<file path="config.mk">
export PLATFORM = ihp-sg13g2
export DESIGN_NAME = multicycle_control
export DESIGN_NICKNAME = d
export VERILOG_FILES = /design/src/rtl/multicycle_control.sv
export SDC_FILE = /design/constraint.sdc
export NUM_CORES = 1
export LEC_CHECK = 0
export BUFFER_PORTS_ARGS = -buffer_cell sg13g2_buf_4
export CAP_MARGIN = 20
export CORE_AREA = 24 24 87 90
export CTS_BUF_LIST = sg13g2_buf_4
export CTS_CLUSTER_DIAMETER = 30
export DETAILED_ROUTE_END_ITERATION = 12
export DIE_AREA = 0 0 111 114
export GPL_ROUTABILITY_DRIVEN = 0
export PLACE_DENSITY = 0.77
export SKIP_CTS_REPAIR_TIMING = 1
export SLEW_MARGIN = 20
export SYNTH_ARGS = -nofsm -noshare
export SYNTH_HDL_FRONTEND = slang
export SYNTH_SLANG_ARGS = --single-unit
</file>
<file path="constraint.sdc">
create_clock -name clk -period 1.4 [get_ports clk]
set_input_delay 0.14 -clock clk [delete_from_list [all_inputs] [get_ports clk]]
set_output_delay 0.14 -clock clk [all_outputs]
set_load 0.02 [all_outputs]
</file>
<file path="src/rtl/multicycle_control.sv">
// multicycle_control
//   Moore control FSM for a shared multicycle datapath. The datapath has one
//   memory port, one ALU and PC/IR registers. Each instruction runs through
//   FETCH, DECODE, then execute/memory/writeback states according to its
//   opcode class. Memory accesses use a req/ack handshake.
//
//   Optional feature: define MEM_TIMEOUT_EN to add a memory watchdog. It also
//   adds the MEM_TIMEOUT/CNTW parameters, the bus_err port and a FAULT state.
//
// Ports
//   clk, rst_n   rising-edge clock, asynchronous active-low reset
//   opcode       instr[31:26] from IR, valid from DECODE onward
//   zero         ALU zero flag, used by the branch state
//   mem_ack      memory completes the current request this cycle
//   mem_req      memory request; mem_we selects write
//   iord         address mux (0=PC, 1=ALUOut)
//   ir_we/pc_we  IR / PC load enables; pc_src selects the PC source
//   alu_src_a/b  ALU operand selects; alu_op is the ALU operation class
//   reg_dst      register destination select (1=rd, 0=rt)
//   reg_write    register file write enable
//   mem_to_reg   writeback data select (1=MDR, 0=ALUOut)
//   illegal_op   sticky flag for an undecodable opcode
//   bus_err      sticky memory timeout flag (MEM_TIMEOUT_EN only)
//   state_o      current state encoding, for debug
module multicycle_control #(
  parameter int OPW = 6
`ifdef MEM_TIMEOUT_EN
  ,
  parameter int MEM_TIMEOUT = 16,
  parameter int CNTW = 5
`endif
) (
  input  logic           clk,
  input  logic           rst_n,
  input  logic [OPW-1:0] opcode,
  input  logic           zero,
  input  logic           mem_ack,
  output logic           mem_req,
  output logic           mem_we,
  output logic           iord,
  output logic           ir_we,
  output logic           pc_we,
  output logic [1:0]     pc_src,
  output logic           alu_src_a,
  output logic [1:0]     alu_src_b,
  output logic [1:0]     alu_op,
  output logic           reg_dst,
  output logic           reg_write,
  output logic           mem_to_reg,
  output logic           illegal_op,
`ifdef MEM_TIMEOUT_EN
  output logic           bus_err,
`endif
  output logic [3:0]     state_o
);

  typedef enum logic [3:0] {
    FETCH   = 4'd0,
    DECODE  = 4'd1,
    MADR    = 4'd2,
    MRD     = 4'd3,
    MWB     = 4'd4,
    MWR     = 4'd5,
    REX     = 4'd6,
    RWB     = 4'd7,
    IEX     = 4'd8,
    IWB     = 4'd9,
    BR      = 4'd10,
    JMP     = 4'd11,
    ILLEGAL = 4'd12
`ifdef MEM_TIMEOUT_EN
    ,
    FAULT   = 4'd13
`endif
  } state_e;

  typedef enum logic [2:0] {
    C_R, C_IMM, C_LOAD, C_STORE, C_BRANCH, C_JUMP, C_ILLEGAL
  } op_class_e;

  state_e         state, state_next;
  logic [OPW-1:0] op_q;
  logic           run_q;

  function automatic op_class_e decode_class(input logic [OPW-1:0] op);
    op_class_e c;
    if (op == OPW'(0))                              c = C_R;
    else if (op >= OPW'(8)  && op <= OPW'(14))      c = C_IMM;
    else if (op >= OPW'(32) && op <= OPW'(37))      c = C_LOAD;
    else if (op >= OPW'(40) && op <= OPW'(46))      c = C_STORE;
    else if (op == OPW'(1) ||
             (op >= OPW'(4) && op <= OPW'(7)))      c = C_BRANCH;
    else if (op == OPW'(2))                         c = C_JUMP;
    else                                            c = C_ILLEGAL;
    return c;
  endfunction

  // run_q stays low from reset until the first clock edge after reset is
  // released. That keeps every control output at 0 during reset. It also
  // makes the first memory request start cleanly on that edge.
  always_ff @(posedge clk or negedge rst_n) begin
    if (!rst_n) run_q <= 1'b0;
    else        run_q <= 1'b1;
  end

  // State register. op_q captures the opcode while DECODE is active, so later
  // states are unaffected by IR changes.
  always_ff @(posedge clk or negedge rst_n) begin
    if (!rst_n) begin
      state      <= FETCH;
      op_q       <= '0;
      illegal_op <= 1'b0;
    end else begin
      state <= state_next;
      if (state == DECODE) op_q <= opcode;
      if (state == ILLEGAL) illegal_op <= 1'b1;
    end
  end

`ifdef MEM_TIMEOUT_EN
  logic [CNTW-1:0] cnt;
  logic            timeout;

  // The watchdog counts cycles in which the request is waiting for an ack.
  // It restarts on every fresh entry into a memory state.
  always_ff @(posedge clk or negedge rst_n) begin
    if (!rst_n) begin
      cnt     <= '0;
      bus_err <= 1'b0;
    end else begin
      if (state_next != state &&
          (state_next == FETCH || state_next == MRD || state_next == MWR))
        cnt <= '0;
      else if (mem_req && !mem_ack)
        cnt <= cnt + 1'b1;
      if (state == FAULT) bus_err <= 1'b1;
    end
  end

  // This is the last allowed waiting cycle. An ack in this same cycle still wins.
  assign timeout = (cnt == CNTW'(MEM_TIMEOUT - 1));
`endif

  // Next-state and Moore outputs. Everything stays 0 and the state holds
  // until run_q is set.
  always_comb begin
    state_next = state;
    mem_req    = 1'b0;
    mem_we     = 1'b0;
    iord       = 1'b0;
    ir_we      = 1'b0;
    pc_we      = 1'b0;
    pc_src     = 2'b00;
    alu_src_a  = 1'b0;
    alu_src_b  = 2'b00;
    alu_op     = 2'b00;
    reg_dst    = 1'b0;
    reg_write  = 1'b0;
    mem_to_reg = 1'b0;
    if (run_q) begin
      case (state)
        FETCH: begin
          mem_req   = 1'b1;
          alu_src_b = 2'b01;
          ir_we     = mem_ack;
          pc_we     = mem_ack;
          if (mem_ack) state_next = DECODE;
`ifdef MEM_TIMEOUT_EN
          else if (timeout) state_next = FAULT;
`endif
        end
        DECODE: begin
          // Precompute the branch target into ALUOut.
          alu_src_b = 2'b11;
          case (decode_class(opcode))
            C_R:                state_next = REX;
            C_IMM:              state_next = IEX;
            C_LOAD, C_STORE:    state_next = MADR;
            C_BRANCH:           state_next = BR;
            C_JUMP:             state_next = JMP;
            default:            state_next = ILLEGAL;
          endcase
        end
        MADR: begin
          alu_src_a  = 1'b1;
          alu_src_b  = 2'b10;
          state_next = (decode_class(op_q) == C_LOAD) ? MRD : MWR;
        end
        MRD: begin
          mem_req = 1'b1;
          iord    = 1'b1;
          if (mem_ack) state_next = MWB;
`ifdef MEM_TIMEOUT_EN
          else if (timeout) state_next = FAULT;
`endif
        end
        MWB: begin
          reg_write  = 1'b1;
          mem_to_reg = 1'b1;
          state_next = FETCH;
        end
        MWR: begin
          mem_req = 1'b1;
          mem_we  = 1'b1;
          iord    = 1'b1;
          if (mem_ack) state_next = FETCH;
`ifdef MEM_TIMEOUT_EN
          else if (timeout) state_next = FAULT;
`endif
        end
        REX: begin
          alu_src_a  = 1'b1;
          alu_op     = 2'b10;
          state_next = RWB;
        end
        RWB: begin
          reg_write  = 1'b1;
          reg_dst    = 1'b1;
          state_next = FETCH;
        end
        IEX: begin
          alu_src_a  = 1'b1;
          alu_src_b  = 2'b10;
          alu_op     = 2'b11;
          state_next = IWB;
        end
        IWB: begin
          reg_write  = 1'b1;
          state_next = FETCH;
        end
        BR: begin
          // Odd opcodes branch on not-equal, even opcodes branch on equal.
          alu_src_a  = 1'b1;
          alu_op     = 2'b01;
          pc_src     = 2'b01;
          pc_we      = op_q[0] ? ~zero : zero;
          state_next = FETCH;
        end
        JMP: begin
          pc_we      = 1'b1;
          pc_src     = 2'b10;
          state_next = FETCH;
        end
        default: begin
          state_next = state;
        end
      endcase
    end
  end

  assign state_o = state;

endmodule

</file>
# ---- Word-level counts from Yosys, hierarchy flattened
# Cells that the tools add are included.
dict set report word_totals {
  wordCells 116
  ram_bits 0
  latch_bits 0
  register_bits 12
  rom_bits 0
  in_bits 10
  memories 0
}
dict set report op_classes {
  muxes 47
  eq_ne 25
  bitwise 1
  n_addsub 0
  div 0
  mul 0
  n_lt_le_gt_ge 16
  reduce_logical 23
  shift 0
}
# operator count
set op_table {}
lappend op_table {{$mux 3} 13}
lappend op_table {{$pmux 4 s8} 1}
lappend op_table {{$ge 6x6->1 const B} 4}
lappend op_table {{$le 6x6->1 const B} 4}
lappend op_table {{$eq 4x4->1 const B} 5}
lappend op_table {{$pmux 4 s5} 1}
lappend op_table {{$mux 1} 18}
lappend op_table {{$eq 4x3->1 const B} 4}
lappend op_table {{$mux 2} 7}
lappend op_table {{$eq 6x1->1 const B} 2}
lappend op_table {{$eq 6x2->1 const B} 2}
lappend op_table {{$ge 6x3->1 const B} 2}
lappend op_table {{$ge 6x4->1 const B} 2}
lappend op_table {{$le 6x3->1 const B} 2}
lappend op_table {{$le 6x4->1 const B} 2}
lappend op_table {{$logic_not 6->1} 2}
lappend op_table {{$mux 4} 3}
lappend op_table {{$pmux 2 s3} 2}
lappend op_table {{$eq 3x2->1 const B} 3}
lappend op_table {{$eq 4x2->1 const B} 2}
lappend op_table {{$logic_and 1x1->1} 8}
lappend op_table {{$reduce_bool 8->1} 1}
lappend op_table {{$eq 3x3->1 const B} 2}
lappend op_table {{$ne 2x2->1 const B} 3}
lappend op_table {{other kinds (13)} 17}

# ---- Logic depth before layout (Yosys ltp)
# Gate-level depths: netlist of the first run.
dict set report depth {
  word_depth 14
  mapped_depth 7
  depth_no_buf 5
}

# ---- Worst setup path after synthesis of the first run
# No wires, ideal clock.
dict set report synth_timing {
  kind {register to register}
  from {register state[0], in the netlist state_o[0]}
  to {register state[0], in the netlist state_o[0]}
  n_path_buf 1
  required_time_ns 1.281
  synth_period_minus_slack_ns 1.241
  arrival_time_ns 1.122
  path_stages_with_launch 7
  setup_slack_ns 0.159
  setup_time_ns 0.119
  cell_sequence {dfrbpq_1 buf_16 xnor2_1 a22oi_1 o21ai_1 mux2_1 or2_1}
}
dict set report synth_via {
  elab_chain_cells 4
  elab_cells_between_ends 19
  classes_between {eq/ne (14); mux (1); reduce/logical (4)}
}
# item line
set synth_lines {}
lappend synth_lines {{start: declaration} 81} ;# state_e state, state_next;
lappend synth_lines {{start signal: assignment} 114} ;# state <= state_next;
lappend synth_lines {{$eq 4x4->1 or $eq 4x3->1 (tied branches)} 161} ;# case (state)
lappend synth_lines {{$reduce_or 5->1 (no source line)} --}
lappend synth_lines {{$reduce_bool 8->1 (no source line)} --}
lappend synth_lines {{$reduce_and 5->1 (no source line)} --}
# Several ways; a longest one is shown, not always the timed one.
# A chain may end at the register's enable or synchronous reset.

# ---- Final worst setup path of the first run
dict set report layout_timing {
  from {register state[1], in the netlist state_o[1]}
  to {register state[0], in the netlist state_o[0]}
}
# The elaborated chain is that of the path after synthesis.

==> metrics, run 1 <==
vias in the first global route=983; I/O Pins=30; DIE WIDTH=~110 um; number of standard-cell rows in the floorplan=16; Post-Synthesis Net Count=129; TritonCTS Sinks=12; highest metal used=Metal4; first-pass GRT wire length=roughly 6100 um; worst setup path class=flop to flop; number of DRC violations after detailed-routing iteration 0=160; die outline height=114 um; post-detailed-route wirelength per cell=24.9 um; type of origin of the critical path=flop; cell chain of the critical path=xnor2_1 > a22oi_1 > o21ai_1 > mux2_1 > or2_1; Clock Path Buffers=2; initial cell density of the core=0.432; Port Buffers=29; clock root buffer=buf_4; min Tclk post-route=1.31 ns; top cells by count, synth=13 x nor2_1, 13 x o21ai_1, 12 x dfrbpq_1; Max stage delay cell, worst path=o21ai_1; largest area contributor in the synthesized netlist=dfrbpq_1; Power per Cell Area=901 nW/um2; top cells by area, synth=dfrbpq_1 36%, o21ai_1 7.2%, nor2_1 5.7%; maximum cell stage delay along the critical path=~0.29 ns; clock buffers created by TritonCTS=3; DIE AREA=about 13000 um2; Detail Route Metal4 WL=118 um; Max-cap violations=0; flip-flop cell with the highest count after synthesis=dfrbpq_1; number of H-tree levels=1; outcome=completed; area share of the largest cell type after synthesis=0.358; count of inserted tapcells=0; Worst Max-Slew Pin Slew=around 0.33 ns; endpoint type of the worst setup path=flop; count of endpoints failing setup in the final report=0; Yosys Warn Count=1; Fin Setup TNS=0 ns; clk_skew=0.00219 ns; Final Slew Violations=0; pins over their fanout limit=0; aggregate global-route resource usage=0.0424; share of post-route cells with drive strength above 1=0.221; Period Utilization, post-route=0.935; final core utilization=0.550; antenna violations before repair=0; largest net degree at the start of global routing=9; Tightest Hold Check Type=input pin to asynchronous set/reset pin; count of antenna-violating nets left after detailed routing=0; signal arrival time at the worst endpoint=between 1 and 1.5 ns; Residual DRC=0; maximum resistive drop on vdd=between 6000 and 7000 uV; number of endpoints with negative hold slack in the final report=0; Post-layout nets=166; count of distinct cell types in the synthesized netlist=26; number of standard cells after synthesis=119; clock tree from TritonCTS=built; Avg Vias per Cell=6.44; static power due to leakage=0.120 uW; first-pass iteration count of the detailed router=4; area added between synthesis and finish=27.3%; clock slew at the register clock pins of the worst setup and hold paths=about 0.04 ns; Clk Latency, worst-skew pair=approximately 0.17 ns; sequential area share after synthesis=0.358; diode count=0; area of the core=3800 um2; CP max FO=7; Detailed Place HPWL=3200 um; wire length the detailed router placed on Metal2=2000 um; routed wire length on Metal3=1710 um; total vias in the final route=991; Mean Syn Cell Area=13.8 um2; Congestion Overflow GR=0; f_max=around 760 MHz; unrepaired setup endpoints after global routing=false; overall routed net length=3830 um; register bit count reported by yosys=12; netlist area before placement=1640 um2; Relative slew margins=0.868; critical path required time=1.46 ns
-- where the power goes --
group          total [uW]  internal, uW  switching [uW]
Clock                 145          78.7            65.9
Sequential            752           673            79.0
Combinational         986           450             536
Total                1880          1200             681
-- through the flow --
| step | cell area [um2] | total power (uW) | setup slack [ns] | cells | hold slack [ns] |
|---|---|---|---|---|---|
| floorplan | 1640 | 1410 | 0.159 | 119 | 0.237 |
| global route | 2090 | 2010 | 0.0106 | 154 | 0.165 |
| global placement | 2040 | 1710 | 0.216 | 151 | 0.274 |
| detailed placement | 2040 | 1740 | 0.128 | 151 | 0.281 |
| finish | 2090 | 1880 | 0.0908 | 154 | 0.170 |
| CTS | 2090 | 1880 | 0.0994 | 154 | 0.171 |
-- flip-flops by register name, indices dropped and copies added (netlist names) --
| register | flops |
|---|---|
| op_q | 6 |
| state_o | 4 |
| illegal_op | 1 |
| run_q | 1 |
-- worst max-delay path: cells and delay by family, from the launching register on --
kind                      cells  cell delay (ns)
AOI/OAI and AO/OA             2             0.39
xor gates and xnor gates      1             0.20
DFF                           1             0.26
muxes                         1             0.23
and+or+nand+nor               1             0.10
-- layout make-up --
class,count,area (um2)
multi-input combinational,93,924
sequential,12,588
inverter,6,32.7
timing repair buffer,39,495
fill,225,1710
clock buffer,3,43.5
tie,1,7.26
-- routing by layer --
metal,GRT usage,vias to the layer above
Metal5,0,-
Metal4,0,0
Metal3,0.0619,28
Metal2,0.115,471
Metal1,-,492
-- kinds of logic after synthesis --
kind of cell | synth area share
buf+inv | 0.0752
flops | 0.358
xor+xnor | 0.0530
compound gates | 0.172
other cells | 0.00442
mux | 0.0553
simple gates | 0.282
-- path summary, 6_finish.rpt --
| path | from | end | slack, ns | depth (start not counted) |
|---|---|---|---|---|
| setup / recovery | state_o[1]$_DFFE_PN0P_ | state_o[0]$_DFFE_PN0P_ | 0.09 | 5 |
| hold / removal | rst_n | op_q[4]$_DFFE_PN0P_ | 0.17 | 1 |
| setup reg to reg | state_o[1]$_DFFE_PN0P_ | state_o[0]$_DFFE_PN0P_ | 0.09 | 5 |
| hold reg to reg | op_q[1]$_DFFE_PN0P_ | op_q[1]$_DFFE_PN0P_ | 0.29 | 2 |
| max in group asynchronous | rst_n | state_o[2]$_DFFE_PN0P_ | 0.96 | 2 |
| min in group clk | opcode[0] | op_q[0]$_DFFE_PN0P_ | 0.18 | 2 |
-- layout by cell type (no fill, tap or decap), types with 6 or more instances in the layout --
cell	instances
a22oi_1	7
a21oi_1	7
nor2_1	13
nand2_1	8
inv_1	6
buf_1	9
dfrbpq_1	12
nor3_1	7
o21ai_1	13
nand3_1	6
buf_4	32
(Power assumes the default switching activity.)
==> inputs of run 2 (changes only) <==
- REMOVE_ABC_BUFFERS: unset -> 1
==> run 2 against run 1 <==
  * Maximum frequency up 2.5%
  * Wire length rose by 1.3%
  * Sequential power up 2.7%
  * Count of clock-buffer cells in the layout did not move
  * Combinational power shrank 2%
  * Clock power is essentially flat
  * Critical path type is now flop to primary output
  * Largest power group unchanged
  * Highest routed layer unchanged
==> metrics, run 2 (synthesis results as in run 1) <==
most congested layer reported by global routing=Metal2; Power per Cell Area=895 nW/um2 (-0.66%); number of H-tree levels=1 (unchanged); maximum resistive drop on vdd=8980 uV (+46%); Metal3 layer usage reported by global route=0.0617 (-0.000284); diode count=0 (unchanged); count of endpoints failing setup in the final report=0 (unchanged); worst setup path class=flop to primary output; most frequent cells in the layout=32 x buf_4, 13 x nor2_1, 13 x o21ai_1; Max stage delay cell, worst path=dfrbpq_1; number of DRC violations after detailed-routing iteration 0=95 (-41%); clock slew at the register clock pins of the worst setup and hold paths=0.04 ns (about the same); outcome=completed; number of endpoints with negative hold slack in the final report=0 (unchanged); largest net degree at the start of global routing=9 (unchanged); aggregate global-route resource usage=0.0439 (+0.00148); Period Utilization, post-route=0.912 (-0.0232); number of standard-cell rows in the floorplan=16 (unchanged); TritonCTS Sinks=12 (unchanged); number of buffer and inverter stages on the critical path=3 (+3); DIE WIDTH=111 um (unchanged); die outline height=114 um (unchanged); Metal2 Use GR=0.122 (+0.00733); Clock Path Buffers=2 (unchanged); Congestion Overflow GR=0 (unchanged); pins over their fanout limit=0 (unchanged); flip-flop count of the largest register, all copies and words added=6 (unchanged); Relative slew margins=0.908 (+0.0395); Residual DRC=0 (unchanged); clock root buffer=buf_4; final core utilization=0.555 (+0.00525); clk_skew=0.00191 ns (-0.000282 ns); Detailed Place HPWL=3180 um (-0.43%); static power due to leakage=0.118 uW (-0.95%); count of fill cells added during filler insertion=225 (unchanged); DIE AREA=12700 um2 (unchanged); tightest hold margin=0.164 ns (-0.00639 ns); Avg Vias per Cell=6.22 (-3.4%); area of the core=3800 um2 (unchanged); vias in the first global route=951 (-3.3%); Tightest Hold Check Type=input pin to asynchronous set/reset pin; largest delay contributor family on the critical path=buffers and inverters; first-pass iteration count of the detailed router=4 (unchanged); count of inserted tapcells=0 (unchanged); count of antenna-violating nets left after detailed routing=0 (unchanged); Final Slew Violations=0 (unchanged); overall routed net length=3880 um (+1.3%); antenna violations before repair=0 (unchanged); endpoint type of the worst setup path=primary output; register containing the most flip-flops in the final layout=op_q; unrepaired setup endpoints after global routing=false; f_max=783 MHz (+2.5%); clock buffers created by TritonCTS=3 (unchanged); area added between synthesis and finish=28.5%; Port Buffers=29 (unchanged); Clk Latency, worst-skew pair=0.17 ns (about the same); Worst Max-Slew Pin Slew=0.232 ns (-0.0991 ns); initial cell density of the core=0.432 (unchanged); signal arrival time at the worst endpoint=1.14 ns (-0.23 ns); worst-case setup margin in the final layout=0.123 ns (+0.0325 ns); type of origin of the critical path=flop; CP max FO=8 (+1); total vias in the final route=970 (-2.1%); maximum cell stage delay along the critical path=0.27 ns (-0.02 ns); clock tree from TritonCTS=built; most frequent standard cell in the layout excluding fill and tap cells=buf_4; Max-cap violations=0 (unchanged); I/O Pins=30 (unchanged); share of post-route cells with drive strength above 1=0.237 (+0.0164); critical path required time=1.26 ns (-0.20 ns); post-detailed-route wirelength per cell=24.9 um (about the same); first-pass GRT wire length=6240 um (+2.4%); min Tclk post-route=1.28 ns (-0.0325 ns); Post-layout nets=168 (+1.2%); Setup WS pre-CTS=0.249 ns (+0.121 ns); global routing usage on Metal4=0 (unchanged); Fin Setup TNS=0 ns (unchanged); cell chain of the critical path=buf_2 > buf_1 > nand2_1 > nor3_1 > buf_4
run 2: changes by cell type in the layout (fill, tap and decap cells not counted), sizes merged:
| cell | change |
|---|---|
| buf | +2 |
run 2: layout make-up:
class | instances | area, um2 | share of cell area
Multi-Input combinational cell | 93 | 924 | 0.438
Sequential cell | 12 | 590 | 0.279
Timing Repair Buffer | 41 | 513 | 0.243
Clock buffer | 3 | 43.5 | 0.0206
Inverter | 6 | 32.7 | 0.0155
Tie cell | 1 | 7.26 | 0.00344
run 2: power by group:
part	switching [uW]	internal [uW]
sequential	96.7	675
clock	66.2	78.7
combinational	517	454
total	680	1210
run 2: per-layer routing:
metal / share of wire / wire (um)
Metal5: 0 / 0
Metal4: 0.024 / 93
Metal3: 0.41 / 1590
Metal2: 0.57 / 2200
run 2: path summary, 6_finish.rpt:
path	from	end	slack (ns)	cells after the start
worst max-delay path	state_o[2]$_DFFE_PN0P_	reg_dst	0.12	5
worst min-delay path	rst_n	state_o[0]$_DFFE_PN0P_	0.16	1
min in group clk	opcode[0]	op_q[0]$_DFFE_PN0P_	0.18	2
max in group asynchronous	rst_n	op_q[1]$_DFFE_PN0P_	0.94	2
worst min register to register	op_q[1]$_DFFE_PN0P_	op_q[1]$_DFFE_PN0P_	0.29	2
worst max register to register	state_o[0]$_DFFE_PN0P_	state_o[1]$_DFFE_PN0P_	0.22	6
run 2: through the flow:
step	total power, uW	instances	cell area, um2
CTS	1880	154	2090
global placement	1710	151	2040
floorplan	1330	112	1550
global route	2020	156	2110
finish	1890	156	2110
detailed placement	1740	151	2040
run 2: worst register-to-register path, stage by stage, from the launching register on:
cell and delay [ns]:
dfrbpq_1 0.26, nor2b_2 0.21, a22oi_1 0.11, o21ai_1 0.16
buf_1 0.16, a22oi_1 0.10, o21ai_1 0.05
==> inputs of run 3 (changes only) <==
- BUFFER_PORTS_ARGS: -buffer_cell sg13g2_buf_4 -> unset
- DONT_BUFFER_PORTS: unset -> 1
- PLACE_DENSITY: 0.77 -> 0.71
- clock period: 1.4 -> 1.05 ns (I/O delays scaled with it)
==> run 3 against run 2 <==
  * The flow now finishes with violations (negative setup slack)
  * Clock skew is essentially flat
  * Count of clock-buffer cells in the layout did not move
  * Design area down 1.7%
  * Wire length up 8.5%
  * Global-route usage is 0.099 points lower
  * Largest power group unchanged
  * Highest routed layer unchanged
==> metrics, run 3 (synthesis results as in run 1) <==
outcome=finished with violations; violated checks=negative setup slack; Residual DRC=0 (unchanged); Period Utilization, post-route=1.02; Tightest Hold Check Type=input pin to asynchronous set/reset pin; first-pass GRT wire length=6060 um (-2.9%); wire length the detailed router placed on Metal2=2420 um (+10%); overall routed net length=4210 um (+8.5%); pins over their fanout limit=0 (unchanged); DIE AREA=12700 um2 (unchanged); I/O Pins=30 (unchanged); Port Buffers=0 (-100%); count of fill cells added during filler insertion=221 (-1.8%); f_max=936 MHz; CP max FO=6 (-2); Congestion Overflow GR=0 (unchanged); aggregate global-route resource usage=0.0429 (-0.000986); Power per Cell Area=1330 nW/um2 (+49%); TritonCTS Sinks=12 (unchanged); number of H-tree levels=1 (unchanged); flip-flop count of the largest register, all copies and words added=6 (unchanged); Avg Vias per Cell=6.51 (+4.7%); Detail Route Metal4 WL=143 um (+54%); Setup WS pre-CTS=-0.0251 ns (-0.274 ns); count of antenna-violating nets left after detailed routing=0 (unchanged); unrepaired setup endpoints after global routing=true; type of origin of the critical path=flop; clk_skew=0.00234 ns (+0.000430 ns); count of inserted tapcells=0 (unchanged); signal arrival time at the worst endpoint=1.13 ns (about the same); number of standard-cell rows in the floorplan=16 (unchanged); routed wire length on Metal3=1640 um (+3.5%); reg-to-reg setup timing slack=-0.02 ns (-0.24 ns); endpoint type of the worst setup path=flop; diode count=0 (unchanged); number of cells on the worst reg-to-reg path=5 (-1); vias in the first global route=968 (+1.8%); most frequent standard cell in the layout excluding fill and tap cells=buf_2; static power due to leakage=0.121 uW (+1.9%); share of post-route cells with drive strength above 1=0.294 (+0.0569); final core utilization=0.545 (-0.00954); total vias in the final route=996 (+2.7%); most frequent cells in the layout=17 x buf_2, 15 x buf_1, 13 x o21ai_1; clock buffers created by TritonCTS=3 (unchanged); min Tclk post-route=1.07 ns; clock tree from TritonCTS=built; Detailed Place HPWL=3100 um (-2.5%); initial cell density of the core=0.432 (unchanged); area added between synthesis and finish=26.3%; number of DRC violations after detailed-routing iteration 0=123 (+29%); antenna violations before repair=0 (unchanged); DIE WIDTH=111 um (unchanged); clock slew at the register clock pins of the worst setup and hold paths=0.05 ns (about the same); post-detailed-route wirelength per cell=27.5 um (+11%); largest net degree at the start of global routing=13 (+4); Clk Latency, worst-skew pair=0.17 ns (about the same); clock root buffer=buf_4; Clock Path Buffers=2 (unchanged); total non-filler cell area in the finished layout=2070 um2 (-1.7%); register containing the most flip-flops in the final layout=op_q; critical path required time=1.11 ns (-0.15 ns); die outline height=114 um (unchanged); Final Slew Violations=0 (unchanged); DP Area=1780 um2 (-13%); first-pass iteration count of the detailed router=4 (unchanged); worst setup path class=flop to flop; maximum resistive drop on vdd=13900 uV (+54%); Relative slew margins=0.932 (+0.0243); area of the core=3800 um2 (unchanged); worst-case setup margin in the final layout=-0.0182 ns (-0.142 ns); Post-layout nets=165 (-1.8%); count of endpoints failing setup in the final report=4 (+4); Max-cap violations=0 (unchanged); number of endpoints with negative hold slack in the final report=0 (unchanged); Worst Max-Slew Pin Slew=0.171 ns (-0.0609 ns)
[run 3: cell count changes in the layout (fill, tap and decap cells not counted), sizes merged]
| cell | change |
|---|---|
| buf | -3 |
[run 3: metal layers]
metal	vias up	part of all wire	global-route usage
Metal2	468	0.58	0.112
Metal4	0	0.034	0
Metal1	491	-	-
Metal5	-	0	0
Metal3	37	0.39	0.0659
[run 3: path summary, 6_finish.rpt]
path	start	endpoint
min	rst_n	op_q[5]$_DFFE_PN0P_
max	state_o[0]$_DFFE_PN0P_	state_o[0]$_DFFE_PN0P_
max in group asynchronous	rst_n	state_o[3]$_DFFE_PN0P_
min reg2reg	op_q[1]$_DFFE_PN0P_	op_q[1]$_DFFE_PN0P_
max reg2reg	state_o[0]$_DFFE_PN0P_	state_o[0]$_DFFE_PN0P_
min in group clk	opcode[5]	op_q[5]$_DFFE_PN0P_
[run 3: cell type report]
| type | count | area (um2) | share of cell area |
|---|---|---|---|
| multi-input cells | 93 | 974 | 0.470 |
| flip-flops and latches | 12 | 595 | 0.287 |
| repair buffers | 38 | 417 | 0.201 |
| clock buffers | 3 | 43.5 | 0.0210 |
| inverters | 6 | 36.3 | 0.0175 |
| tie cells | 1 | 7.26 | 0.00350 |
[run 3: worst max-delay path: stages, from the launching register on]
cell and delay, ns:
dfrbpq_2 0.22, nor2b_2 0.15, a22oi_1 0.11, o21ai_1 0.17, mux2_1 0.20, or2_1 0.10
[run 3: metrics by stage]
stage | TNS, ns | power [uW] | instances | hold slack (ns)
2_1_floorplan | -0.704 | 1780 | 112 | 0.202
3_3_place_gp | 0 | 2130 | 141 | 0.214
3_5_place_dp | -0.0558 | 2160 | 141 | 0.212
4_1_cts | -1.15 | 2370 | 144 | 0.0351
5_1_grt | -0.587 | 2930 | 153 | 0.0297
6_report | -0.0299 | 2760 | 153 | 0.0309
[run 3: power breakdown]
part           switching [uW]  internal (uW)  total, uW
combinational             794            733       1530
clock                    94.1            105        199
sequential                124            910       1030
total                    1010           1750       2760
